This design was run with a modified .lib file in place of the original IHP SG13G2 PDK's. Gate delays, capacitances and power were changed (see the excerpt below), so these are not the results of the original IHP SG13G2. The PDK's .lef, .gds and wire RC files are unchanged.

File: src/rtl/alu_operand_stage.sv
// alu_operand_stage: ID->EX stage that decodes a MIPS-I integer instruction and its GPR reads into ALU {aluc, a, b}.
// Latency: exactly one cycle from an accepted input to out_valid; a single registered slot, no bypass.
// Backpressure: in_ready = !out_valid | out_ready; while out_valid & !out_ready every out_* holds and no input is taken.
//
// Ports:
//   clk, rst                 rising-edge clock, asynchronous active-high reset
//   in_valid / in_ready      input handshake for instr, rs_data, rt_data
//   instr, rs_data, rt_data  instruction word and GPR[rs] / GPR[rt] read data
//   flush                    drops the held result and any incoming instruction
//   out_valid / out_ready    output handshake toward the ALU/EX stage
//   out_aluc, out_a, out_b   ALU opcode and operands (a = shift amount for shifts)
//   out_rd, out_wen          destination register and writeback enable
//   out_ovf_trap             signed-overflow trap enable (add, sub, addi)
//   out_illegal              decoded word is not a supported opcode/funct
//   illegal_seen             sticky flag: an illegal instruction was accepted since reset
module alu_operand_stage #(
  parameter int DW  = 32,
  parameter int RAW = 5
) (
  input  logic           clk,
  input  logic           rst,
  input  logic           in_valid,
  output logic           in_ready,
  input  logic [31:0]    instr,
  input  logic [DW-1:0]  rs_data,
  input  logic [DW-1:0]  rt_data,
  input  logic           flush,
  output logic           out_valid,
  input  logic           out_ready,
  output logic [3:0]     out_aluc,
  output logic [DW-1:0]  out_a,
  output logic [DW-1:0]  out_b,
  output logic [RAW-1:0] out_rd,
  output logic           out_wen,
  output logic           out_ovf_trap,
  output logic           out_illegal,
  output logic           illegal_seen
);

  // ALU opcode encoding
  localparam logic [3:0] ALU_ADDU = 4'b0000;
  localparam logic [3:0] ALU_SUBU = 4'b0001;
  localparam logic [3:0] ALU_ADD  = 4'b0010;
  localparam logic [3:0] ALU_SUB  = 4'b0011;
  localparam logic [3:0] ALU_AND  = 4'b0100;
  localparam logic [3:0] ALU_OR   = 4'b0101;
  localparam logic [3:0] ALU_XOR  = 4'b0110;
  localparam logic [3:0] ALU_NOR  = 4'b0111;
  localparam logic [3:0] ALU_LUI  = 4'b1000;
  localparam logic [3:0] ALU_SLTU = 4'b1010;
  localparam logic [3:0] ALU_SLT  = 4'b1011;
  localparam logic [3:0] ALU_SRA  = 4'b1100;
  localparam logic [3:0] ALU_SRL  = 4'b1101;
  localparam logic [3:0] ALU_SLL  = 4'b1110;

  // Primary opcodes
  localparam logic [5:0] OP_RTYPE = 6'h00;
  localparam logic [5:0] OP_ADDI  = 6'h08;
  localparam logic [5:0] OP_ADDIU = 6'h09;
  localparam logic [5:0] OP_SLTI  = 6'h0A;
  localparam logic [5:0] OP_SLTIU = 6'h0B;
  localparam logic [5:0] OP_ANDI  = 6'h0C;
  localparam logic [5:0] OP_ORI   = 6'h0D;
  localparam logic [5:0] OP_XORI  = 6'h0E;
  localparam logic [5:0] OP_LUI   = 6'h0F;

  // R-type funct codes
  localparam logic [5:0] FN_SLL  = 6'h00;
  localparam logic [5:0] FN_SRL  = 6'h02;
  localparam logic [5:0] FN_SRA  = 6'h03;
  localparam logic [5:0] FN_SLLV = 6'h04;
  localparam logic [5:0] FN_SRLV = 6'h06;
  localparam logic [5:0] FN_SRAV = 6'h07;
  localparam logic [5:0] FN_ADD  = 6'h20;
  localparam logic [5:0] FN_ADDU = 6'h21;
  localparam logic [5:0] FN_SUB  = 6'h22;
  localparam logic [5:0] FN_SUBU = 6'h23;
  localparam logic [5:0] FN_AND  = 6'h24;
  localparam logic [5:0] FN_OR   = 6'h25;
  localparam logic [5:0] FN_XOR  = 6'h26;
  localparam logic [5:0] FN_NOR  = 6'h27;
  localparam logic [5:0] FN_SLT  = 6'h2A;
  localparam logic [5:0] FN_SLTU = 6'h2B;

  // One decoded instruction, the contents of the output slot
  typedef struct packed {
    logic [3:0]     aluc;
    logic [DW-1:0]  a;
    logic [DW-1:0]  b;
    logic [RAW-1:0] rd;
    logic           wen;
    logic           ovf_trap;
    logic           illegal;
  } dec_t;

  logic [5:0]    op;
  logic [5:0]    fn;
  logic [15:0]   imm;
  logic [DW-1:0] imm_sext;
  logic [DW-1:0] imm_zext;
  logic [DW-1:0] shamt_imm;
  logic [DW-1:0] shamt_reg;
  logic          legal;
  dec_t          dec;
  dec_t          slot;
  logic          slot_vld;
  logic          seen;
  logic          accept;

  // The rs index field is not needed: the register file read already arrived on rs_data.
  logic rs_field_unused;
  assign rs_field_unused = ^instr[25:21];

  assign op        = instr[31:26];
  assign fn        = instr[5:0];
  assign imm       = instr[15:0];
  assign imm_sext  = {{(DW-16){imm[15]}}, imm};
  assign imm_zext  = {{(DW-16){1'b0}}, imm};
  assign shamt_imm = {{(DW-5){1'b0}}, instr[10:6]};
  // Variable shifts only honour the low five bits of GPR[rs].
  assign shamt_reg = {{(DW-5){1'b0}}, rs_data[4:0]};

  always_comb begin
    dec   = '0;
    legal = 1'b0;
    if (op == OP_RTYPE) begin
      legal  = 1'b1;
      dec.a  = rs_data;
      dec.b  = rt_data;
      dec.rd = instr[15:11];
      case (fn)
        FN_ADD:  begin dec.aluc = ALU_ADD; dec.ovf_trap = 1'b1; end
        FN_ADDU: dec.aluc = ALU_ADDU;
        FN_SUB:  begin dec.aluc = ALU_SUB; dec.ovf_trap = 1'b1; end
        FN_SUBU: dec.aluc = ALU_SUBU;
        FN_AND:  dec.aluc = ALU_AND;
        FN_OR:   dec.aluc = ALU_OR;
        FN_XOR:  dec.aluc = ALU_XOR;
        FN_NOR:  dec.aluc = ALU_NOR;
        FN_SLT:  dec.aluc = ALU_SLT;
        FN_SLTU: dec.aluc = ALU_SLTU;
        FN_SLL:  begin dec.aluc = ALU_SLL; dec.a = shamt_imm; end
        FN_SRL:  begin dec.aluc = ALU_SRL; dec.a = shamt_imm; end
        FN_SRA:  begin dec.aluc = ALU_SRA; dec.a = shamt_imm; end
        FN_SLLV: begin dec.aluc = ALU_SLL; dec.a = shamt_reg; end
        FN_SRLV: begin dec.aluc = ALU_SRL; dec.a = shamt_reg; end
        FN_SRAV: begin dec.aluc = ALU_SRA; dec.a = shamt_reg; end
        default: legal = 1'b0;
      endcase
    end else begin
      legal  = 1'b1;
      dec.a  = rs_data;
      dec.rd = instr[20:16];
      case (op)
        OP_ADDI:  begin dec.aluc = ALU_ADD; dec.b = imm_sext; dec.ovf_trap = 1'b1; end
        OP_ADDIU: begin dec.aluc = ALU_ADDU; dec.b = imm_sext; end
        OP_SLTI:  begin dec.aluc = ALU_SLT;  dec.b = imm_sext; end
        OP_SLTIU: begin dec.aluc = ALU_SLTU; dec.b = imm_sext; end
        OP_ANDI:  begin dec.aluc = ALU_AND;  dec.b = imm_zext; end
        OP_ORI:   begin dec.aluc = ALU_OR;   dec.b = imm_zext; end
        OP_XORI:  begin dec.aluc = ALU_XOR;  dec.b = imm_zext; end
        // The ALU does the <<16 itself, so b carries the raw immediate.
        OP_LUI:   begin dec.aluc = ALU_LUI;  dec.a = '0; dec.b = imm_zext; end
        default:  legal = 1'b0;
      endcase
    end

    if (legal) begin
      dec.wen = (dec.rd != '0);
    end else begin
      dec         = '0;
      dec.illegal = 1'b1;
    end
  end

  assign in_ready = !slot_vld || out_ready;
  assign accept   = in_valid && in_ready && !flush;

  always_ff @(posedge clk or posedge rst) begin
    if (rst) begin
      slot_vld <= 1'b0;
      slot     <= '0;
      seen     <= 1'b0;
    end else if (flush) begin
      slot_vld <= 1'b0;
    end else if (accept) begin
      slot_vld <= 1'b1;
      slot     <= dec;
      seen     <= seen | dec.illegal;
    end else if (out_ready) begin
      // Drained with nothing behind it; payload is left as-is.
      slot_vld <= 1'b0;
    end
  end

  assign out_valid    = slot_vld;
  assign out_aluc     = slot.aluc;
  assign out_a        = slot.a;
  assign out_b        = slot.b;
  assign out_rd       = slot.rd;
  assign out_wen      = slot.wen;
  assign out_ovf_trap = slot.ovf_trap;
  assign out_illegal  = slot.illegal;
  assign illegal_seen = seen;

endmodule

File: config.mk
export PLATFORM = ihp-sg13g2
export DESIGN_NAME = alu_operand_stage
export DESIGN_NICKNAME = d
export VERILOG_FILES = /design/src/rtl/alu_operand_stage.sv
export SDC_FILE = /design/constraint.sdc
export NUM_CORES = 1
export LEC_CHECK = 0
export BUFFER_PORTS_ARGS = -buffer_cell sg13g2_buf_2
export CAP_MARGIN = 10
export CORE_ASPECT_RATIO = 2
export CORE_MARGIN = 35
export CORE_UTILIZATION = 53
export DETAILED_ROUTE_END_ITERATION = 7
export LIB_FILES = /design/modified/sg13g2_stdcell_typ_1p20V_25C.lib
export PLACE_DENSITY = 0.89
export SYNTH_ARGS = -nofsm -noshare
export SYNTH_HDL_FRONTEND = slang
export SYNTH_SLANG_ARGS = --single-unit
File: constraint.sdc
create_clock -name clk -period 3 [get_ports clk]
set_clock_uncertainty 0.15 [all_clocks]
set_input_delay 0.15 -clock clk [delete_from_list [all_inputs] [get_ports clk]]
set_output_delay 0.15 -clock clk [all_outputs]
set_load 0.1 [all_outputs]
File: ihp-sg13g2_excerpts/config.mk
# From ihp-sg13g2/config.mk (excerpt)
# A value set with ?= is a default, which the design's own settings replace.
export DONT_USE_CELLS += \
sg13g2_lgcp_1 \
sg13g2_sighold \
sg13g2_slgcp_1 \
sg13g2_dfrbp_2
export IO_PLACER_V ?= Metal2
export IO_PLACER_H ?= Metal3
export MIN_ROUTING_LAYER    ?= Metal2
export MAX_ROUTING_LAYER    ?= Metal5
File: ihp-sg13g2_excerpts/tech.lef
# From ihp-sg13g2/lef/sg13g2_tech.lef (excerpt)
LAYER Metal2
  TYPE ROUTING ;
  DIRECTION VERTICAL ;
  PITCH 0.48 ;
  WIDTH 0.20 ;
END Metal2
LAYER Metal3
  TYPE ROUTING ;
  DIRECTION HORIZONTAL ;
  PITCH 0.42 ;
  WIDTH 0.20 ;
END Metal3
LAYER Metal4
  TYPE ROUTING ;
  DIRECTION VERTICAL ;
  PITCH 0.48 ;
  WIDTH 0.20 ;
END Metal4
LAYER Metal5
  TYPE ROUTING ;
  DIRECTION HORIZONTAL ;
  PITCH 0.42 ;
  WIDTH 0.20 ;
END Metal5
# From ihp-sg13g2/lef/sg13g2_stdcell.lef (excerpt)
SITE CoreSite
  CLASS CORE ;
  SIZE 0.48 BY 3.78 ;
END CoreSite
File: ihp-sg13g2_excerpts/setRC.tcl
# From ihp-sg13g2/setRC.tcl (excerpt)
# kohm/um and pF/um, for estimates until the routed wires are extracted.
set_layer_rc -layer Metal2 -resistance 2.53519E-03 -capacitance 1.69121E-04
set_layer_rc -layer Metal3 -resistance 1.54329E-03 -capacitance 1.82832E-04
set_layer_rc -layer Metal4 -resistance 6.31424E-04 -capacitance 1.66454E-04
set_layer_rc -layer Metal5 -resistance 6.84051E-04 -capacitance 8.57431E-05
set_wire_rc -signal -resistance 2.07259E-03 -capacitance 1.73072E-04
set_wire_rc -clock -resistance 2.48603E-03 -capacitance 1.44812E-04
File: ihp-sg13g2_excerpts/modified/cells.lib
/* modified .lib (not the original values) */
/* An excerpt, not the whole library; the values are the modified ones that the flow read. It holds,
   for a selection of cell families, the type with the most total area after synthesis of the first
   run. It also covers part of the worst setup path after synthesis of the first run. Delay tables
   are given for some arcs of that path, cut to the rows and columns near its slews and loads. Where
   several tables fit an arc's edges, the slowest sets its delay; tables that set no delay on this
   path are left out. The other tables are samples, cut to their first index points. Everything else
   is left out. */
/* /design/modified/sg13g2_stdcell_typ_1p20V_25C.lib (modified) */
library (sg13g2_stdcell_typ_1p20V_25C) {
  delay_model : table_lookup;
  capacitive_load_unit (1,pf);
  leakage_power_unit : "1pW";
  time_unit : "1ns";
  voltage_unit : "1V";
  input_threshold_pct_fall : 50;
  input_threshold_pct_rise : 50;
  nom_voltage : 1.2;
  output_threshold_pct_fall : 50;
  output_threshold_pct_rise : 50;
  slew_lower_threshold_pct_fall : 20;
  slew_lower_threshold_pct_rise : 20;
  slew_upper_threshold_pct_fall : 80;
  slew_upper_threshold_pct_rise : 80;
  power_lut_template (POWER_7x7ds1) {
    variable_1 : input_transition_time;
    variable_2 : total_output_net_capacitance;
  }
  lu_table_template (TIMING_DELAY_7x7ds1) {
    variable_1 : input_net_transition;
    variable_2 : total_output_net_capacitance;
  }
  power_lut_template (passive_POWER_7x1ds1) {
    variable_1 : input_transition_time;
  }
  cell (sg13g2_a21oi_1) {
    area : 9.072;
    cell_leakage_power : 136.228;
    pin (Y) {
      direction : "output";
      function : "!((A1*A2)+B1)";
      timing () {
        related_pin : "A1";
        timing_sense : negative_unate;
        timing_type : combinational;
        cell_rise (TIMING_DELAY_7x7ds1) {
          index_1 ("0.0186, 0.0966, 0.174");
          index_2 ("0.001, 0.0234");
          values ( \
            "0.0314298, 0.119731", \
            "0.048674, 0.141479", \
            "0.0581135, 0.159763" \
          );
        }
      }
    }
    pin (A1) {
      direction : "input";
      capacitance : 0.00379754;
      rise_capacitance : 0.00376226;
      fall_capacitance : 0.00383282;
    }
    pin (A2) {
      direction : "input";
      capacitance : 0.00384236;
      rise_capacitance : 0.00390073;
      fall_capacitance : 0.00378398;
    }
    pin (B1) {
      direction : "input";
      capacitance : 0.00362665;
      rise_capacitance : 0.00371549;
      fall_capacitance : 0.00353782;
    }
  }
  cell (sg13g2_and2_1) {
    area : 9.072;
    cell_leakage_power : 149.995;
    pin (X) {
      direction : "output";
      function : "(A*B)";
      timing () {
        related_pin : "A";
        timing_sense : positive_unate;
        timing_type : combinational;
        cell_rise (TIMING_DELAY_7x7ds1) {
          index_1 ("0.0186, 0.0966");
          index_2 ("0.001, 0.0234");
          values ( \
            "0.0563529, 0.11482", \
            "0.0837141, 0.143008" \
          );
        }
      }
    }
    pin (A) {
      direction : "input";
      capacitance : 0.00261884;
      rise_capacitance : 0.0026207;
      fall_capacitance : 0.00261696;
    }
    pin (B) {
      direction : "input";
      capacitance : 0.0026122;
      rise_capacitance : 0.00266718;
      fall_capacitance : 0.00255722;
    }
  }
  cell (sg13g2_buf_1) {
    area : 7.2576;
    cell_leakage_power : 179.817;
    pin (X) {
      direction : "output";
      function : "A";
    }
    pin (A) {
      direction : "input";
      capacitance : 0.00323665;
      rise_capacitance : 0.0032786;
      fall_capacitance : 0.00319469;
    }
  }
  cell (sg13g2_buf_4) {
    area : 14.5152;
    pin (X) {
      direction : "output";
      function : "A";
      timing () {
        related_pin : "A";
        timing_sense : positive_unate;
        timing_type : combinational;
        cell_rise (TIMING_DELAY_7x7ds1) {
          index_1 ("0.0186, 0.0966");
          index_2 ("0.001, 0.0936, 0.156");
          values ( \
            "0.0609419, 0.125966, 0.163825", \
            "0.0968033, 0.162844, 0.200506" \
          );
        }
      }
    }
    pin (A) {
      direction : "input";
      capacitance : 0.00529407;
      rise_capacitance : 0.00551866;
      fall_capacitance : 0.00506951;
    }
  }
  cell (sg13g2_dfrbpq_1) {
    area : 48.9888;
    cell_leakage_power : 607.514;
    pin (Q) {
      direction : "output";
      function : "IQ";
      timing () {
        related_pin : "CLK";
        timing_sense : non_unate;
        timing_type : rising_edge;
        cell_rise (TIMING_DELAY_7x7ds1) {
          index_1 ("0.0186, 0.0966, 0.174");
          index_2 ("0.039, 0.0648, 0.108");
          values ( \
            "0.243682, 0.309803, 0.419781", \
            "0.278883, 0.344674, 0.454726", \
            "0.302377, 0.368158, 0.478176" \
          );
        }
      }
    }
    pin (CLK) {
      direction : "input";
      capacitance : 0.00296356;
      rise_capacitance : 0.0031772;
      fall_capacitance : 0.0027143;
      internal_power () {
        rise_power (passive_POWER_7x1ds1) {
          index_1 ("0.0186, 0.0966, 0.174");
          values ( \
            "0.0127038, 0.0122596, 0.0122899" \
          );
        }
      }
    }
    pin (D) {
      direction : "input";
      capacitance : 0.00151899;
      rise_capacitance : 0.0015082;
      fall_capacitance : 0.0015298;
    }
    pin (RESET_B) {
      direction : "input";
      capacitance : 0.00544273;
      rise_capacitance : 0.00545335;
      fall_capacitance : 0.00543387;
    }
    ff (IQ,IQN) {
      clear : "RESET_B'";
      clocked_on : "CLK";
      next_state : "D";
    }
  }
  cell (sg13g2_inv_1) {
    area : 5.4432;
    cell_leakage_power : 52.2927;
    pin (Y) {
      direction : "output";
      function : "!(A)";
      timing () {
        related_pin : "A";
        timing_sense : negative_unate;
        timing_type : combinational;
        cell_fall (TIMING_DELAY_7x7ds1) {
          index_1 ("0.0186, 0.0966, 0.174");
          index_2 ("0.039, 0.0648, 0.108");
          values ( \
            "0.0842203, 0.129186, 0.204482", \
            "0.122831, 0.168791, 0.244115", \
            "0.154976, 0.205288, 0.282799" \
          );
        }
      }
    }
    pin (A) {
      direction : "input";
      capacitance : 0.00418648;
      rise_capacitance : 0.00426203;
      fall_capacitance : 0.00411094;
    }
  }
  cell (sg13g2_mux2_1) {
    area : 18.144;
    cell_leakage_power : 199.535;
    pin (X) {
      direction : "output";
      function : "(!S*A0)+(S*A1)";
      timing () {
        related_pin : "A0";
        timing_sense : positive_unate;
        timing_type : combinational;
        cell_rise (TIMING_DELAY_7x7ds1) {
          index_1 ("0.0186, 0.0966");
          index_2 ("0.001, 0.0234, 0.039");
          values ( \
            "0.0528785, 0.100146, 0.129856", \
            "0.0766482, 0.124138, 0.153913" \
          );
        }
      }
    }
    pin (A0) {
      direction : "input";
      capacitance : 0.00300299;
      rise_capacitance : 0.00304885;
      fall_capacitance : 0.00295713;
    }
    pin (A1) {
      direction : "input";
      capacitance : 0.00311538;
      rise_capacitance : 0.00316105;
      fall_capacitance : 0.00306971;
    }
    pin (S) {
      direction : "input";
      capacitance : 0.00545433;
      rise_capacitance : 0.00550432;
      fall_capacitance : 0.00540435;
    }
  }
  cell (sg13g2_nand2_1) {
    area : 7.2576;
    cell_leakage_power : 78.8082;
    pin (Y) {
      direction : "output";
      function : "!(A*B)";
      internal_power () {
        related_pin : "B";
        rise_power (POWER_7x7ds1) {
          index_1 ("0.0186, 0.0966, 0.174");
          index_2 ("0.001, 0.0234");
          values ( \
            "0.00274295, 0.00295042", \
            "0.00252844, 0.002759", \
            "0.00269203, 0.00267228" \
          );
        }
      }
    }
    pin (A) {
      direction : "input";
      capacitance : 0.00314566;
      rise_capacitance : 0.00319113;
      fall_capacitance : 0.0031002;
    }
    pin (B) {
      direction : "input";
      capacitance : 0.00324615;
      rise_capacitance : 0.00337467;
      fall_capacitance : 0.00311762;
    }
  }
  cell (sg13g2_nand3b_1) {
    area : 12.7008;
    pin (Y) {
      direction : "output";
      function : "!(!A_N*B*C)";
      timing () {
        related_pin : "B";
        timing_sense : negative_unate;
        timing_type : combinational;
        cell_rise (TIMING_DELAY_7x7ds1) {
          index_1 ("0.174, 0.3294");
          index_2 ("0.001, 0.0234");
          values ( \
            "0.0527702, 0.125206", \
            "0.067525, 0.165449" \
          );
        }
      }
    }
    pin (A_N) {
      direction : "input";
      capacitance : 0.00242259;
      rise_capacitance : 0.00245525;
      fall_capacitance : 0.00238992;
    }
    pin (B) {
      direction : "input";
      capacitance : 0.00324067;
      rise_capacitance : 0.00335588;
      fall_capacitance : 0.00312544;
    }
    pin (C) {
      direction : "input";
      capacitance : 0.00325893;
      rise_capacitance : 0.00339115;
      fall_capacitance : 0.0031267;
    }
  }
  cell (sg13g2_nor2b_1) {
    area : 9.072;
    cell_leakage_power : 100.299;
    pin (Y) {
      direction : "output";
      function : "!(A+!B_N)";
      timing () {
        related_pin : "B_N";
        timing_sense : positive_unate;
        timing_type : combinational;
        cell_rise (TIMING_DELAY_7x7ds1) {
          index_1 ("0.174, 0.3294, 0.6408");
          index_2 ("0.001, 0.0234");
          values ( \
            "0.0965116, 0.196632", \
            "0.119822, 0.220547", \
            "0.151755, 0.254852" \
          );
        }
      }
    }
    pin (A) {
      direction : "input";
      capacitance : 0.00412211;
      rise_capacitance : 0.00422631;
      fall_capacitance : 0.00401791;
    }
    pin (B_N) {
      direction : "input";
      capacitance : 0.00319496;
      rise_capacitance : 0.00323754;
      fall_capacitance : 0.00315239;
    }
  }
  cell (sg13g2_o21ai_1) {
    area : 9.072;
    cell_leakage_power : 100.046;
    pin (Y) {
      direction : "output";
      function : "!((A1+A2)*B1)";
      timing () {
        related_pin : "B1";
        timing_sense : negative_unate;
        timing_type : combinational;
        when : "(!A1 * A2)";
        cell_rise (TIMING_DELAY_7x7ds1) {
          index_1 ("0.0186, 0.0966, 0.174");
          index_2 ("0.001, 0.0234");
          values ( \
            "0.0207069, 0.0820518", \
            "0.0394937, 0.116332", \
            "0.0493847, 0.144926" \
          );
        }
      }
      internal_power () {
        related_pin : "B1";
        rise_power (POWER_7x7ds1) {
          index_1 ("0.0186, 0.0966, 0.174");
          index_2 ("0.001, 0.0234, 0.039");
          values ( \
            "0.00214041, 0.00278949, 0.00277986", \
            "0.00194658, 0.00249118, 0.00254044", \
            "0.00213398, 0.00230836, 0.00248069" \
          );
        }
      }
    }
    pin (A1) {
      direction : "input";
      capacitance : 0.00455159;
      rise_capacitance : 0.00467664;
      fall_capacitance : 0.00442654;
    }
    pin (A2) {
      direction : "input";
      capacitance : 0.00450981;
      rise_capacitance : 0.00476218;
      fall_capacitance : 0.00425744;
    }
    pin (B1) {
      direction : "input";
      capacitance : 0.004333;
      rise_capacitance : 0.00445449;
      fall_capacitance : 0.00421151;
    }
  }
  cell (sg13g2_or2_1) {
    area : 9.072;
    cell_leakage_power : 95.3628;
    pin (X) {
      direction : "output";
      function : "(A+B)";
      timing () {
        related_pin : "A";
        timing_sense : positive_unate;
        timing_type : combinational;
        cell_rise (TIMING_DELAY_7x7ds1) {
          index_1 ("0.0186, 0.0966");
          index_2 ("0.001, 0.0234, 0.039");
          values ( \
            "0.0546757, 0.118671, 0.160801", \
            "0.0907245, 0.155227, 0.197409" \
          );
        }
      }
    }
    pin (A) {
      direction : "input";
      capacitance : 0.00303656;
      rise_capacitance : 0.00302494;
      fall_capacitance : 0.00304817;
    }
    pin (B) {
      direction : "input";
      capacitance : 0.00282546;
      rise_capacitance : 0.00288922;
      fall_capacitance : 0.00276168;
    }
  }
}
(results with the modified .lib)
# Word-level counts from Yosys, hierarchy flattened
# Cells that the tools add are included.
dict set report totals {
  input_bits 101
  output_inout_bits 79
  wordCells 72
  ff_bits 78
}
dict set report classes {
  n_bitwise 2
  muxes 18
  reduce_logical 20
  n_eq_ne 23
}
# op count
set ops {}
lappend ops {{$mux 73} 2}
lappend ops {{$pmux 32 s2} 2}
lappend ops {{$eq 6x6->1 const B} 10}
lappend ops {{$eq 6x4->1 const B} 8}
lappend ops {{$pmux 4 s12} 1}
lappend ops {{$mux 32} 1}
lappend ops {{$pmux 4 s7} 1}
lappend ops {{$eq 6x3->1 const B} 3}
lappend ops {{$reduce_or 16->1} 1}
lappend ops {{$eq 6x2->1 const B} 2}
lappend ops {{$logic_not 6->1} 2}
lappend ops {{$mux 1} 10}
lappend ops {{$reduce_or 2->1} 4}
lappend ops {{$reduce_or 4->1} 2}
lappend ops {{$reduce_or 8->1} 1}
lappend ops {{$reduce_or 3->1} 2}
lappend ops {{$reduce_bool 5->1} 1}
lappend ops {{$reduce_bool 3->1} 1}
lappend ops {{$logic_and 1x1->1} 2}
lappend ops {{$logic_not 1->1} 2}
lappend ops {{$mux 2} 1}
lappend ops {{$reduce_and 2->1} 1}
lappend ops {{$logic_or 1x1->1} 1}
lappend ops {{$not 1->1} 1}
lappend ops {{$or 1x1->1} 1}

# Logic depth before layout (Yosys ltp)
# Gate-level depths: netlist of the first run.
dict set report logic_depth {
  depth_word 6
  ltp_mapped 9
  ltp_nobuf 6
}

# Worst setup path before layout of the first run
# No wires, ideal clock.
dict set report synth_timing {
  path_kind {register to register}
  startpoint {register slot_vld (netlist: out_valid)}
  endpoint {register slot (netlist bit out_wen)}
  t_arrival_ns 1.387
  setup_ns 0.114
  n_path_buf 3
  path_slack_ns 1.349
  stages_incl_launch_ff 9
  required_ns 2.736
  path_cell_list {dfrbpq_1 > nor2b_1 > inv_1 > nand3b_1 > buf_4 > buf_1 > buf_1 > nand2_1 > o21ai_1}
}
dict set report synth_via {
  elab_chain_cells 5
}
# item line
set synth_rtl {}
lappend synth_rtl {{start, declared} 106} ;# logic slot_vld;
lappend synth_rtl {{start signal, assigned} 181} ;# slot_vld <= 1'b0;
lappend synth_rtl {{start signal, assigned} 185} ;# slot_vld <= 1'b0;
lappend synth_rtl {{start signal, assigned} 187} ;# slot_vld <= 1'b1;
lappend synth_rtl {{$logic_not 1->1} 176} ;# assign in_ready = !slot_vld || out_ready;
lappend synth_rtl {{$logic_or 1x1->1} 176}
lappend synth_rtl {{net in_ready} 23} ;# output logic in_ready,
lappend synth_rtl {{$logic_and 1x1->1 (2 in a row)} 177} ;# assign accept = in_valid && in_ready && !flush;
lappend synth_rtl {{$reduce_and 2->1 (no source line)} n/a}
lappend synth_rtl {{end signal, assigned} 182} ;# slot <= '0;
lappend synth_rtl {{end signal, assigned} 188} ;# slot <= dec;
lappend synth_rtl {{end, declared} 105} ;# dec_t slot;
# The timed path passes the listed nets, and every way through them passes these cells.
# A chain may end at the register's enable or synchronous reset.

# Worst setup path after layout of the first run
dict set report layout_timing {
  startpoint {input port instr[3]}
  endpoint {register slot (netlist bit out_a[16])}
}
dict set report layout_via {
  elab_chain_cells 5
}
# item line
set layout_rtl {}
lappend layout_rtl {{start, declared} 24} ;# input logic [31:0] instr,
lappend layout_rtl {{$eq 6x3->1 (tied with other cells)} 131} ;# case (fn)
lappend layout_rtl {{$reduce_or 16->1 (no source line) or $reduce_or 3->1 (tied branches)} n/a}
lappend layout_rtl {{$mux 1 or $pmux 32 s2 (tied branches)} 131}
lappend layout_rtl {{$mux 1 or $mux 73 (tied branches)} 126} ;# if (op == OP_RTYPE) begin
lappend layout_rtl {{$mux 73 (*)} 168} ;# if (legal) begin
# Every way passes the cells marked *; elsewhere a longest branch is shown, timed or not.

# The excerpt's cells in the synthesized netlist of the first run
# lib_cell count total_area_um2
set synth_cell_usage {}
lappend synth_cell_usage {dfrbpq_1 78 3821.1}
lappend synth_cell_usage {o21ai_1 61 553.4}
lappend synth_cell_usage {nand2_1 72 522.5}
lappend synth_cell_usage {a21oi_1 44 399.2}
lappend synth_cell_usage {inv_1 46 250.4}
lappend synth_cell_usage {mux2_1 11 199.6}
lappend synth_cell_usage {buf_1 17 123.4}
lappend synth_cell_usage {and2_1 6 54.4}
lappend synth_cell_usage {nor2b_1 6 54.4}
lappend synth_cell_usage {or2_1 6 54.4}
lappend synth_cell_usage {nand3b_1 3 38.1}
lappend synth_cell_usage {buf_4 1 14.5}
lappend synth_cell_usage {{types not in the excerpt (16)} 75 913.7}
lappend synth_cell_usage {total 426 6999.2}

# Slew, load and delay along the worst setup path after synthesis of the first run
# No wires, ideal clock.
dict set report synth_launch {
  path_kind {register to register}
  launch_clk_at_ns 0.0000
}
# lib_cell pins edge_in_out input_slew_ns fanout load_pF arc_delay_ns out_arrival_ns
set synth_arcs {}
lappend synth_arcs {dfrbpq_1 CLK->Q rise->rise 0.0000 2 0.1032 0.3993 0.3993}
lappend synth_arcs {nor2b_1 B_N->Y rise->rise 0.3893 3 0.0127 0.1787 0.5780}
lappend synth_arcs {inv_1 A->Y rise->fall 0.0948 3 0.1069 0.2413 0.8193}
lappend synth_arcs {nand3b_1 B->Y fall->rise 0.2574 1 0.0055 0.0781 0.8974}
lappend synth_arcs {buf_4 A->X rise->rise 0.0614 7 0.0283 0.1000 0.9973}
lappend synth_arcs {buf_1 A->X rise->rise 0.0400 10 0.0352 0.1356 1.1330}
lappend synth_arcs {buf_1 A->X rise->rise 0.1303 10 0.0338 0.1613 1.2943}
lappend synth_arcs {nand2_1 B->Y rise->fall 0.1254 1 0.0042 0.0592 1.3534}
lappend synth_arcs {o21ai_1 B1->Y fall->rise 0.0672 1 0.0015 0.0340 1.3874}
dict set report synth_capture {
  t_arrival_ns 1.3874
  required_ns 2.7362
  path_slack_ns 1.3487
}

(results with the modified .lib)
==> impl_summary.txt, run 1 <==
----------------------------------------------------
[Cells and area]
  Fill count ... 356
  Layout net count ... 851
  Fraction of final layout cells sized beyond drive strength 1 ... 0.264
  Count of non-filler cells in the finished layout ... 750
  Register cell area after layout ... 3820 um2
  Area delta synth->final ... 59.8%
  Inserted Diodes ... 0
  Most frequent standard cell in the layout excluding fill and tap cells ... buf_2
  Footprint of the multi-input gates ... 2640 um2
  Most frequent cells in the layout ... 175 x buf_2, 110 x dlygate4sd3_1, 78 x dfrbpq_1, 72 x nand2_1, 61 x o21ai_1

[STA]
  Upper clock frequency limit ... 516 MHz
  Max-fanout violation count ... 1
  Number of max-slew violations in the final report ... 0
  Fin worst setup slack ... 1.06 ns
  Minimum clock period after layout ... 1.94 ns
  Relative slew slack ... 0.865
  Setup Viol. Count Final ... 0
  Transition at the pin with the smallest max-transition slack ... 0.338 ns
  Worst-case hold slack ... 0.0380 ns
  Period Utilization, post-route ... 0.646
  Hold violation total from the final report ... 0
  Unrepaired setup endpoints after global routing ... false
  Aggregate negative setup slack ... 0 ns

[Floorplan]
  Die Outline Area ... 35,200 um2
  Placeable core region ... 12,900 um2
  Initial Utilization ... 0.544
  Die height ... 233 um
  Die width ... 151 um
  Well Taps ... 0
  Top-level I/O count ... 180
  Row count ... 42

[Run status]
  Failing checks ... fanout limit
  Outcome ... finished with violations

[Pwr]
  PwrDens ... 324 nW/um2
  Leakage power summed over all cells ... 337 nW
  Maximum ir drop on the vdd rail ... 2.40 mV

[Detailed routing]
  Routed wire per std cell ... 37.4 um
  DR iter-0 viols ... 558
  Wire length after detailed routing ... 28,100 um
  Vias/cell ... 6.72
  Remaining antenna violation count after routing ... 0
  Count of vias placed by the detailed router ... 5,037
  Number of design rule violations left after detail routing ... 0
  Number of detailed-routing iterations run before antenna repair ... 5

[Worst setup path]
  Launching instance or port of the critical path ... instr[3]
  Startpoint-to-endpoint class of the critical path ... in2reg
  Cell with the largest stage delay on the worst path ... dlygate4sd3_1
  Startpoint of the lowest-slack register-to-register path ... out_valid
  Delay of the slowest cell on the worst path ... 0.33 ns
  Data arrival at the endpoint of the critical path ... 1.96 ns
  Ordered cell list for the critical path ... dlygate4sd3_1 > buf_2 > buf_1 > o21ai_1 > and4_1 > o21ai_1 > buf_1 > buf_1 > buf_1 > o21ai_1
  Kind of end point of the critical path ... flop
  Critical path's most frequent cell ... buf_1
  Crit Path Max Fanout ... 8
  CP Launch Type ... primary input
  Worst EP required ... 3.03 ns

[Logic synthesis]
  Cell area after synthesis ... 7000 um2
  Portion of the post-synthesis area used by sequential elements ... 0.546
  Mean instance size in the synthesized netlist ... 16.4 um2
  Synth Net Count ... 527
  Number of warnings printed during yosys synthesis ... 1
  Post-synthesis register bit count ... 78
  Count of unique library cells instantiated by Yosys ... 28
  Post-Syn Instances ... 426

[Global route]
  GRT Residual Overflow ... 0
  Pin count of the biggest net entering global routing ... 17
  Antenna violations before repair ... 0
  Global-route usage over all layers ... 0.106
  Global-route wire length before repair ... 40,000 um
  Number of global-route vias before repair ... 4,661

[Clocking]
  Clock root buffer master ... buf_8
  Number of buffers added by the clock tree synthesis step ... 17
  CTS max path bufs ... 2
  Clock tree from TritonCTS ... built
  Clock insertion delay at the later pin of the skew report ... 0.29 ns
  Max H-tree Level ... 4
  Number of sinks on the clock net ... 78
  Clock slew at the register clock pins of the worst setup and hold paths ... 0.03 ns

[Place]
  Post-DP HPWL ... 18,000 um
  Worst setup slack before clock tree synthesis ... 1.14 ns
  IO buf count ... 174
  Number of placed instances, taps included ... 621
  Gp weighted congestion ... 0.593

[Job]
  Reported max-cap violation count ... 0

[Worst hold path]
  Worst hold-check path type ... in2async

----------------------------------------------------
==> final timing paths <==
| path | to | slack, ns | cells past startpoint |
|---|---|---|---|
| max | out_a[16] | 1.06 | 10 |
| min | out_valid | 0.04 | 2 |
| max reg2reg | out_a[16] | 1.17 | 9 |
| min reg2reg | out_a[6] | 0.10 | 2 |
| max in group asynchronous | out_b[30] | 1.84 | 6 |
| min in group clk | out_b[2] | 0.04 | 5 |
==> sequential cells by signal, summed over array words and instances (netlist names) <==
signal	flops
out_rd	5
out_b	32
out_a	32
out_aluc	4
out_ovf_trap	1
out_wen	1
out_valid	1
out_illegal	1
illegal_seen	1
==> cell usage after synthesis <==
cell type	instances	share of area
o21ai_1	61	0.079
or3_2	1	0.0021
and4_1	2	0.0041
dfrbpq_1	78	0.55
buf_2	4	0.0052
buf_8	1	0.0034
nor2b_1	6	0.0078
a21o_1	19	0.034
or4_1	1	0.0021
and2_1	6	0.0078
or2_1	6	0.0078
buf_16	2	0.013
nor3_2	2	0.0047
a22oi_1	20	0.031
nand2b_1	5	0.0065
nand3b_1	3	0.0054
nand4_1	1	0.0016
nor4_1	4	0.0062
nand2_1	72	0.075
a21oi_1	44	0.057
nor2_1	5	0.0052
nor3_1	3	0.0039
buf_4	1	0.0021
inv_1	46	0.036
nand3_1	2	0.0026
buf_1	17	0.018
mux2_1	11	0.029
nor2_2	3	0.0047
==> report_power, final <==
group	total, mW	internal (mW)	switching, mW
Clock	1.33	0.922	0.409
Sequential	1.72	1.69	0.0246
Combinational	0.577	0.223	0.353
Total	3.62	2.84	0.787
==> logic make-up after synthesis <==
group,synth area share
and+or+nand+nor,0.147
DFF,0.546
AOI/OAI and AO/OA,0.202
muxes,0.0285
buffers and inverters,0.0770
==> final cells by class <==
cell class | instances | share of cell area
clock buffers | 19 | 0.0683
flip-flops and latches | 78 | 0.342
inverters | 46 | 0.0224
multi-input cells | 277 | 0.236
repair buffers | 330 | 0.332
==> worst max-delay path: cells and delay by family <==
family                 cells  cell delay, ns
buffers and inverters      6            1.20
AND/OR/NAND/NOR            1            0.14
AO/OA/AOI/OAI              3            0.48
==> metal layers <==
metal | wire (um) | track usage | up-vias | part of all wire
Metal3 | 10500 | 0.134 | 470 | 0.37
Metal2 | 14400 | 0.291 | 2409 | 0.51
Metal1 | - | - | 2150 | -
Metal4 | 3240 | 0.0178 | 8 | 0.12
Metal5 | 24 | 0 | - | 0.00085
==> repair_timing <==
action / 4_1_cts / 5_1_grt
hold buffers: 110 / 0
endpoints found under the hold margin: 75 / 0
setup buffers: 0 / 0
setup endpoints to repair: 0 / 0
resized for setup: 0 / 0
==> through the flow <==
step	area, um2	utilization	power (mW)
final	11200	0.869	3.62
after global routing	11200	0.869	3.69
after CTS	11200	0.869	3.59
after detailed placement	8630	0.670	2.16
after global placement	8630	0.670	2.15
after floorplan	7000	-	2.02
No activity file was read; power rests on OpenSTA's default activity.
==> run 2, diff against run 1 <==
--- a/config.mk
+++ b/config.mk
@@ -9,10 +9,10 @@
 export CAP_MARGIN = 10
 export CORE_ASPECT_RATIO = 2
 export CORE_MARGIN = 35
-export CORE_UTILIZATION = 53
+export CORE_UTILIZATION = 49
 export DETAILED_ROUTE_END_ITERATION = 7
 export LIB_FILES = /design/modified/sg13g2_stdcell_typ_1p20V_25C.lib
-export PLACE_DENSITY = 0.89
+export PLACE_DENSITY = 0.84
 export SYNTH_ARGS = -nofsm -noshare
 export SYNTH_HDL_FRONTEND = slang
 export SYNTH_SLANG_ARGS = --single-unit
==> constraint.sdc (replaced) <==
create_clock -name clk -period 1.93 [get_ports clk]
set_clock_uncertainty 0.15 [all_clocks]
set_input_delay 0.0965 -clock clk [delete_from_list [all_inputs] [get_ports clk]]
set_output_delay 0.0965 -clock clk [all_outputs]
set_load 0.1 [all_outputs]
(results with the modified .lib)
==> run 2 against run 1 <==
The run still ends with fanout limit unresolved. Utilization down 3.8 points. Flip-flop and latch count unchanged. Global-route usage shrank 0.53 points. Die area rose by 5.0%. Non-clock buffer count increased by 11. Sequential power grew 55%. Sequential share of layout area fell by 0.45 points. Hold slack improved by 0.039 ns. Critical path type unchanged.
==> impl_summary.txt, run 2 (synthesized netlist as in run 1, its figures left out) <==
----------------------------------------------------
[Floorplan]
  Die Outline Area ... 36,900 um2
  Placeable core region ... 13,700 um2
  Die width ... 155 um
  Top-level I/O count ... 180
  Initial Utilization ... 0.513
  Die height ... 239 um
  Well Taps ... 0
  Row count ... 43

[STA]
  Number of max-slew violations in the final report ... 0
  Worst-case hold slack ... 0.0771 ns
  Setup Viol. Count Final ... 0
  Hold violation total from the final report ... 0
  Minimum clock period after layout ... 1.89 ns
  Period Utilization, post-route ... 0.979
  Max-fanout violation count ... 1
  Upper clock frequency limit ... 529 MHz
  Relative slew slack ... 0.846
  Unrepaired setup endpoints after global routing ... false
  Aggregate negative setup slack ... 0 ns
  Transition at the pin with the smallest max-transition slack ... 0.387 ns

[Run status]
  Failing checks ... fanout limit
  Outcome ... finished with violations

[Cells and area]
  Register cell area after layout ... 3820 um2
  Layout net count ... 862
  Most frequent cells in the layout ... 174 x buf_2, 118 x dlygate4sd3_1, 78 x dfrbpq_1, 72 x nand2_1, 61 x o21ai_1
  Count of non-filler cells in the finished layout ... 761
  Inserted Diodes ... 0
  Summed area of non-filler cells in the final layout ... 11,300 um2
  Fraction of final layout cells sized beyond drive strength 1 ... 0.259
  Footprint of the multi-input gates ... 2640 um2
  Fill count ... 403
  Area delta synth->final ... 61.9%
  Most frequent standard cell in the layout excluding fill and tap cells ... buf_2

[Clocking]
  Max H-tree Level ... 4
  Number of setup buffers added after CTS ... 0
  Clock tree from TritonCTS ... built
  Clock root buffer master ... buf_8
  CTS max path bufs ... 2
  Clock insertion delay at the later pin of the skew report ... 0.30 ns
  Clock slew at the register clock pins of the worst setup and hold paths ... 0.02 ns
  Number of buffers added by the clock tree synthesis step ... 17
  Number of sinks on the clock net ... 78

[Global route]
  Antenna violations before repair ... 0
  Global-route usage over all layers ... 0.100
  Pin count of the biggest net entering global routing ... 17
  Global-route wire length before repair ... 39,500 um
  GRT Residual Overflow ... 0
  Number of global-route vias before repair ... 4,577

[Pwr]
  Reported net switching power ... 1.22 mW
  PwrDens ... 498 nW/um2
  Maximum ir drop on the vdd rail ... 5.71 mV
  Net switching fraction of the power ... 0.216
  Leakage power summed over all cells ... 399 nW
  Part of the power in registers ... 0.473
  Logic gate share of total power ... 0.161
  Total internal power ... 4.42 mW
  Clock group share of total power ... 0.366

[Worst setup path]
  Startpoint-to-endpoint class of the critical path ... in2reg
  Ordered cell list for the critical path ... dlygate4sd3_1 > buf_2 > or2_1 > nor2_1 > a22oi_1 > dlygate4sd3_1 > or2_1 > dlygate4sd3_1 > a22oi_1 > dlygate4sd3_1
  CP Launch Type ... primary input
  Data arrival at the endpoint of the critical path ... 1.93 ns
  Delay of the slowest cell on the worst path ... 0.34 ns
  Worst EP required ... 1.97 ns
  Crit Path Max Fanout ... 8
  Kind of end point of the critical path ... flop
  Cell with the largest stage delay on the worst path ... dlygate4sd3_1
  Critical path's most frequent cell ... dlygate4sd3_1

[Place]
  Instance area at placement ... 8650 um2
  Post-DP HPWL ... 17,900 um
  IO buf count ... 174
  Gp weighted congestion ... 0.580
  Number of placed instances, taps included ... 624

[Job]
  Reported max-cap violation count ... 0

[Detailed routing]
  DR iter-0 viols ... 449
  Remaining antenna violation count after routing ... 0
  Number of detailed-routing iterations run before antenna repair ... 4
  Count of vias placed by the detailed router ... 4,882
  Vias/cell ... 6.42
  Wire length after detailed routing ... 27,900 um
  Number of design rule violations left after detail routing ... 0
  Routed wire per std cell ... 36.7 um

[Worst hold path]
  Worst hold-check path type ... in2reg

----------------------------------------------------
## run 2: cell types whose count changed in the layout (fill, tap and decap cells not counted)
cell           previous run  this run
dlygate4sd3_1           110       118
buf_1                    47        51
buf_2                   175       174
## run 2: final timing paths
path | from | endpoint | slack [ns] | depth (start not counted)
max in group asynchronous | rst | out_b[8] | 0.79 | 5
setup reg to reg | out_valid | out_b[14] | 0.12 | 10
hold / removal | instr[26] | out_aluc[3] | 0.08 | 5
hold reg to reg | out_b[17] | out_b[17] | 0.10 | 2
min in group asynchronous | rst | out_a[8] | 0.30 | 3
setup / recovery | instr[5] | out_aluc[0] | 0.04 | 10
## run 2: layer usage
metal / part of all wire / up-vias / wire length [um] / global-route usage
Metal1: - / 2174 / - / -
Metal2: 0.52 / 2327 / 14500 / 0.276
Metal3: 0.38 / 379 / 10600 / 0.129
Metal4: 0.10 / 2 / 2830 / 0.0136
Metal5: 0.00025 / - / 7 / 0
## run 2: critical path: cells and delay by family
| family | cells | cell delay, ns |
|---|---|---|
| AO/OA/AOI/OAI | 2 | 0.10 |
| buffers and inverters | 5 | 1.41 |
| AND/OR/NAND/NOR | 3 | 0.31 |
## run 2: power groups by stage
stage / sequential, mW / combinational [mW] / clock (mW)
floorplan: 2.96 / 0.179 / 0
finish: 2.67 / 0.908 / 2.07
global placement: 2.68 / 0.670 / 0
CTS: 2.66 / 0.872 / 2.07
global route: 2.67 / 0.944 / 2.15
detailed placement: 2.68 / 0.682 / 0
## run 2: stage by stage
stage / power (mW) / setup slack (ns) / util
2_1_floorplan: 3.14 / 0.279 / -
3_3_place_gp: 3.35 / 0.493 / 0.633
3_5_place_dp: 3.36 / 0.452 / 0.633
4_1_cts: 5.61 / 0.0763 / 0.830
5_1_grt: 5.76 / 0.00235 / 0.830
6_report: 5.64 / 0.0403 / 0.830
## run 2: cell type report
| type | count | share of cell area |
|---|---|---|
| inverters | 46 | 0.0221 |
| flip-flops and latches | 78 | 0.337 |
| repair buffers | 341 | 0.341 |
| multi-input cells | 277 | 0.233 |
| clock buffers | 19 | 0.0674 |
## run 2: what timing repair did
action / in CTS / in global routing
hold buffers: 118 / 0
endpoints found under the hold margin: 81 / 0
resized for setup: 0 / 0
==> run 3, diff against run 2 <==
--- a/config.mk
+++ b/config.mk
@@ -7,7 +7,6 @@
 export LEC_CHECK = 0
 export BUFFER_PORTS_ARGS = -buffer_cell sg13g2_buf_2
 export CAP_MARGIN = 10
-export CORE_ASPECT_RATIO = 2
 export CORE_MARGIN = 35
 export CORE_UTILIZATION = 49
 export DETAILED_ROUTE_END_ITERATION = 7
==> constraint.sdc (replaced) <==
create_clock -name clk -period 1.93 [get_ports clk]
set_clock_uncertainty 0.15 [all_clocks]
set_input_delay 0.0965 -clock clk [delete_from_list [all_inputs] [get_ports clk]]
set_output_delay 0.0965 -clock clk [all_outputs]
set_load 0.005 [all_outputs]
(results with the modified .lib)
==> run 3 against run 2 <==
Sequential power barely moved. Flip-flop and latch count did not move. Non-clock buffer count rose by 4. The run still ends with fanout limit unresolved. Maximum frequency rose by 2.6%. Setup slack improved by 0.048 ns.
==> impl_summary.txt, run 3 (synthesized netlist as in run 1, its figures left out) <==
----------------------------------------------------
[Run status]
  Outcome ... finished with violations
  Failing checks ... fanout limit

[Worst setup path]
  FF-to-FF End ... out_a[3]
  CP Launch Type ... primary input
  Data arrival at the endpoint of the critical path ... 1.91 ns
  Worst reg2reg path depth ... 9
  Kind of end point of the critical path ... flop
  Worst EP required ... 1.99 ns
  Slack of the worst reg-to-reg path ... 0.18 ns
  Startpoint-to-endpoint class of the critical path ... in2reg
  Crit Path Max Fanout ... 8
  Startpoint of the lowest-slack register-to-register path ... out_valid

[STA]
  Setup Viol. Count Final ... 0
  Max-fanout violation count ... 1
  Hold violation total from the final report ... 0
  Upper clock frequency limit ... 543 MHz
  Relative slew slack ... 0.899
  Minimum clock period after layout ... 1.84 ns
  Number of max-slew violations in the final report ... 0
  Worst-case hold slack ... 0.0293 ns
  Aggregate negative setup slack ... 0 ns
  Transition at the pin with the smallest max-transition slack ... 0.254 ns
  Unrepaired setup endpoints after global routing ... false
  Fin worst setup slack ... 0.0881 ns
  Period Utilization, post-route ... 0.954

[Global route]
  Number of global-route vias before repair ... 4,478
  Global-route wire length before repair ... 35,700 um
  Metal3 Track Usage GR ... 0.130
  Antenna violations before repair ... 0
  GRT Residual Overflow ... 0
  Busiest layer in global routing ... Metal2
  Pin count of the biggest net entering global routing ... 17
  Metal4 Use GR ... 0.00299
  Global-route usage over all layers ... 0.0895
  Metal2 track demand over resource ... 0.236

[Clocking]
  Number of buffers added by the clock tree synthesis step ... 17
  Clock insertion delay at the later pin of the skew report ... 0.32 ns
  Max H-tree Level ... 4
  Clock slew at the register clock pins of the worst setup and hold paths ... 0.03 ns
  Number of sinks on the clock net ... 78
  Clock tree from TritonCTS ... built
  Clock root buffer master ... buf_4
  Post-cts sizing count ... 0
  CTS max path bufs ... 2

[Cells and area]
  Area delta synth->final ... 58.4%
  Inserted Diodes ... 0
  Fill count ... 458
  Most frequent cells in the layout ... 177 x buf_2, 126 x dlygate4sd3_1, 78 x dfrbpq_1, 72 x nand2_1, 61 x o21ai_1
  Fraction of final layout cells sized beyond drive strength 1 ... 0.261
  Footprint of the multi-input gates ... 2640 um2
  Count of non-filler cells in the finished layout ... 765
  Summed area of non-filler cells in the final layout ... 11,100 um2
  Register cell area after layout ... 3820 um2
  Post-layout utilization of the core ... 0.821
  Most frequent standard cell in the layout excluding fill and tap cells ... buf_2
  Layout net count ... 866

[Place]
  Gp weighted congestion ... 0.589
  IO buf count ... 174
  Worst setup slack before clock tree synthesis ... 0.417 ns
  Post-DP HPWL ... 17,500 um
  Number of placed instances, taps included ... 619
  Instance area at placement ... 8610 um2

[Pwr]
  Reported net switching power ... 0.766 mW
  Leakage power summed over all cells ... 382 nW
  PwrDens ... 404 nW/um2
  Maximum ir drop on the vdd rail ... 9.89 mV
  Net switching fraction of the power ... 0.171
  Total internal power ... 3.72 mW
  Logic gate share of total power ... 0.136
  Part of the power in registers ... 0.594
  Power after layout ... 4.48 mW
  Clock group share of total power ... 0.271

[Detailed routing]
  Count of vias placed by the detailed router ... 4,605
  Number of design rule violations left after detail routing ... 0
  Vias/cell ... 6.02
  Number of detailed-routing iterations run before antenna repair ... 7
  Routed wire per std cell ... 32.7 um
  Remaining antenna violation count after routing ... 0
  Wire length after detailed routing ... 25,000 um
  DR iter-0 viols ... 279
  Length of routed wiring on Metal2 ... 13,300 um
  Metal3 Routed Length ... 10,100 um
  DR WL Metal4 ... 1480 um

[Floorplan]
  Row count ... 30
  Die Outline Area ... 35,900 um2
  Top-level I/O count ... 180
  Die height ... 190 um
  Initial Utilization ... 0.519
  Placeable core region ... 13,500 um2
  Die width ... 190 um
  Well Taps ... 0

[Worst hold path]
  Hold-critical path endpoint ... out_b[25]
  Hold-critical path depth ... 5
  Worst hold-check path type ... in2reg
  Hold Path Origin ... instr[28]

[Job]
  Reported max-cap violation count ... 0

----------------------------------------------------
[run 3: cell count changes in the layout (fill, tap and decap cells not counted)]
cell / previous run / this run
buf_1: 51 / 44
buf_16: 16 / 0
buf_2: 174 / 177
buf_4: 0 / 1
buf_8: 1 / 16
dlygate4sd3_1: 118 / 126
[run 3: critical path: stages]
cell and delay [ns]:
dlygate4sd3_1 0.32, buf_2 0.10, or3_2 0.20, nor3_2 0.22, nand2b_1 0.14, or2_1 0.13
dlygate4sd3_1 0.33, a22oi_1 0.06, dlygate4sd3_1 0.32
[run 3: repair_timing]
item                                    4_1_cts  5_1_grt
endpoints found under the setup margin        0        3
hold buffers                                126        0
setup buffers                                 0        1
endpoints found under the hold margin        81        0
[run 3: cell type report]
type                    instances  area share
repair buffers                345       0.358
flip-flops and latches         78       0.345
multi-input cells             277       0.238
clock buffers                  19      0.0367
inverters                      46      0.0226
[run 3: power groups by stage]
stage                     sequential (mW)  combinational, mW  clock (mW)
after floorplan                      2.68              0.175           0
after global placement               2.68              0.380           0
after detailed placement             2.68              0.393           0
after CTS                            2.66              0.590        1.22
after global routing                 2.66              0.649        1.29
final                                2.66              0.609        1.21
[run 3: worst max path at each step]
| stage | startpoint | to | depth (start not counted) | slack [ns] |
|---|---|---|---|---|
| floorplan | rst | illegal_seen | 1 | 0.36 |
| finish | instr[27] | out_aluc[0] | 9 | 0.09 |
| global placement | instr[28] | out_a[23] | 7 | 0.46 |
| CTS | out_valid | out_a[17] | 8 | 0.10 |
| global route | instr[27] | out_aluc[0] | 9 | 0.04 |
| detailed placement | instr[0] | out_a[21] | 7 | 0.42 |
[run 3: routing by layer]
metal,part of all wire,vias up
Metal1,-,2184
Metal2,0.53,2156
Metal3,0.40,257
Metal4,0.059,8
Metal5,0.0028,-
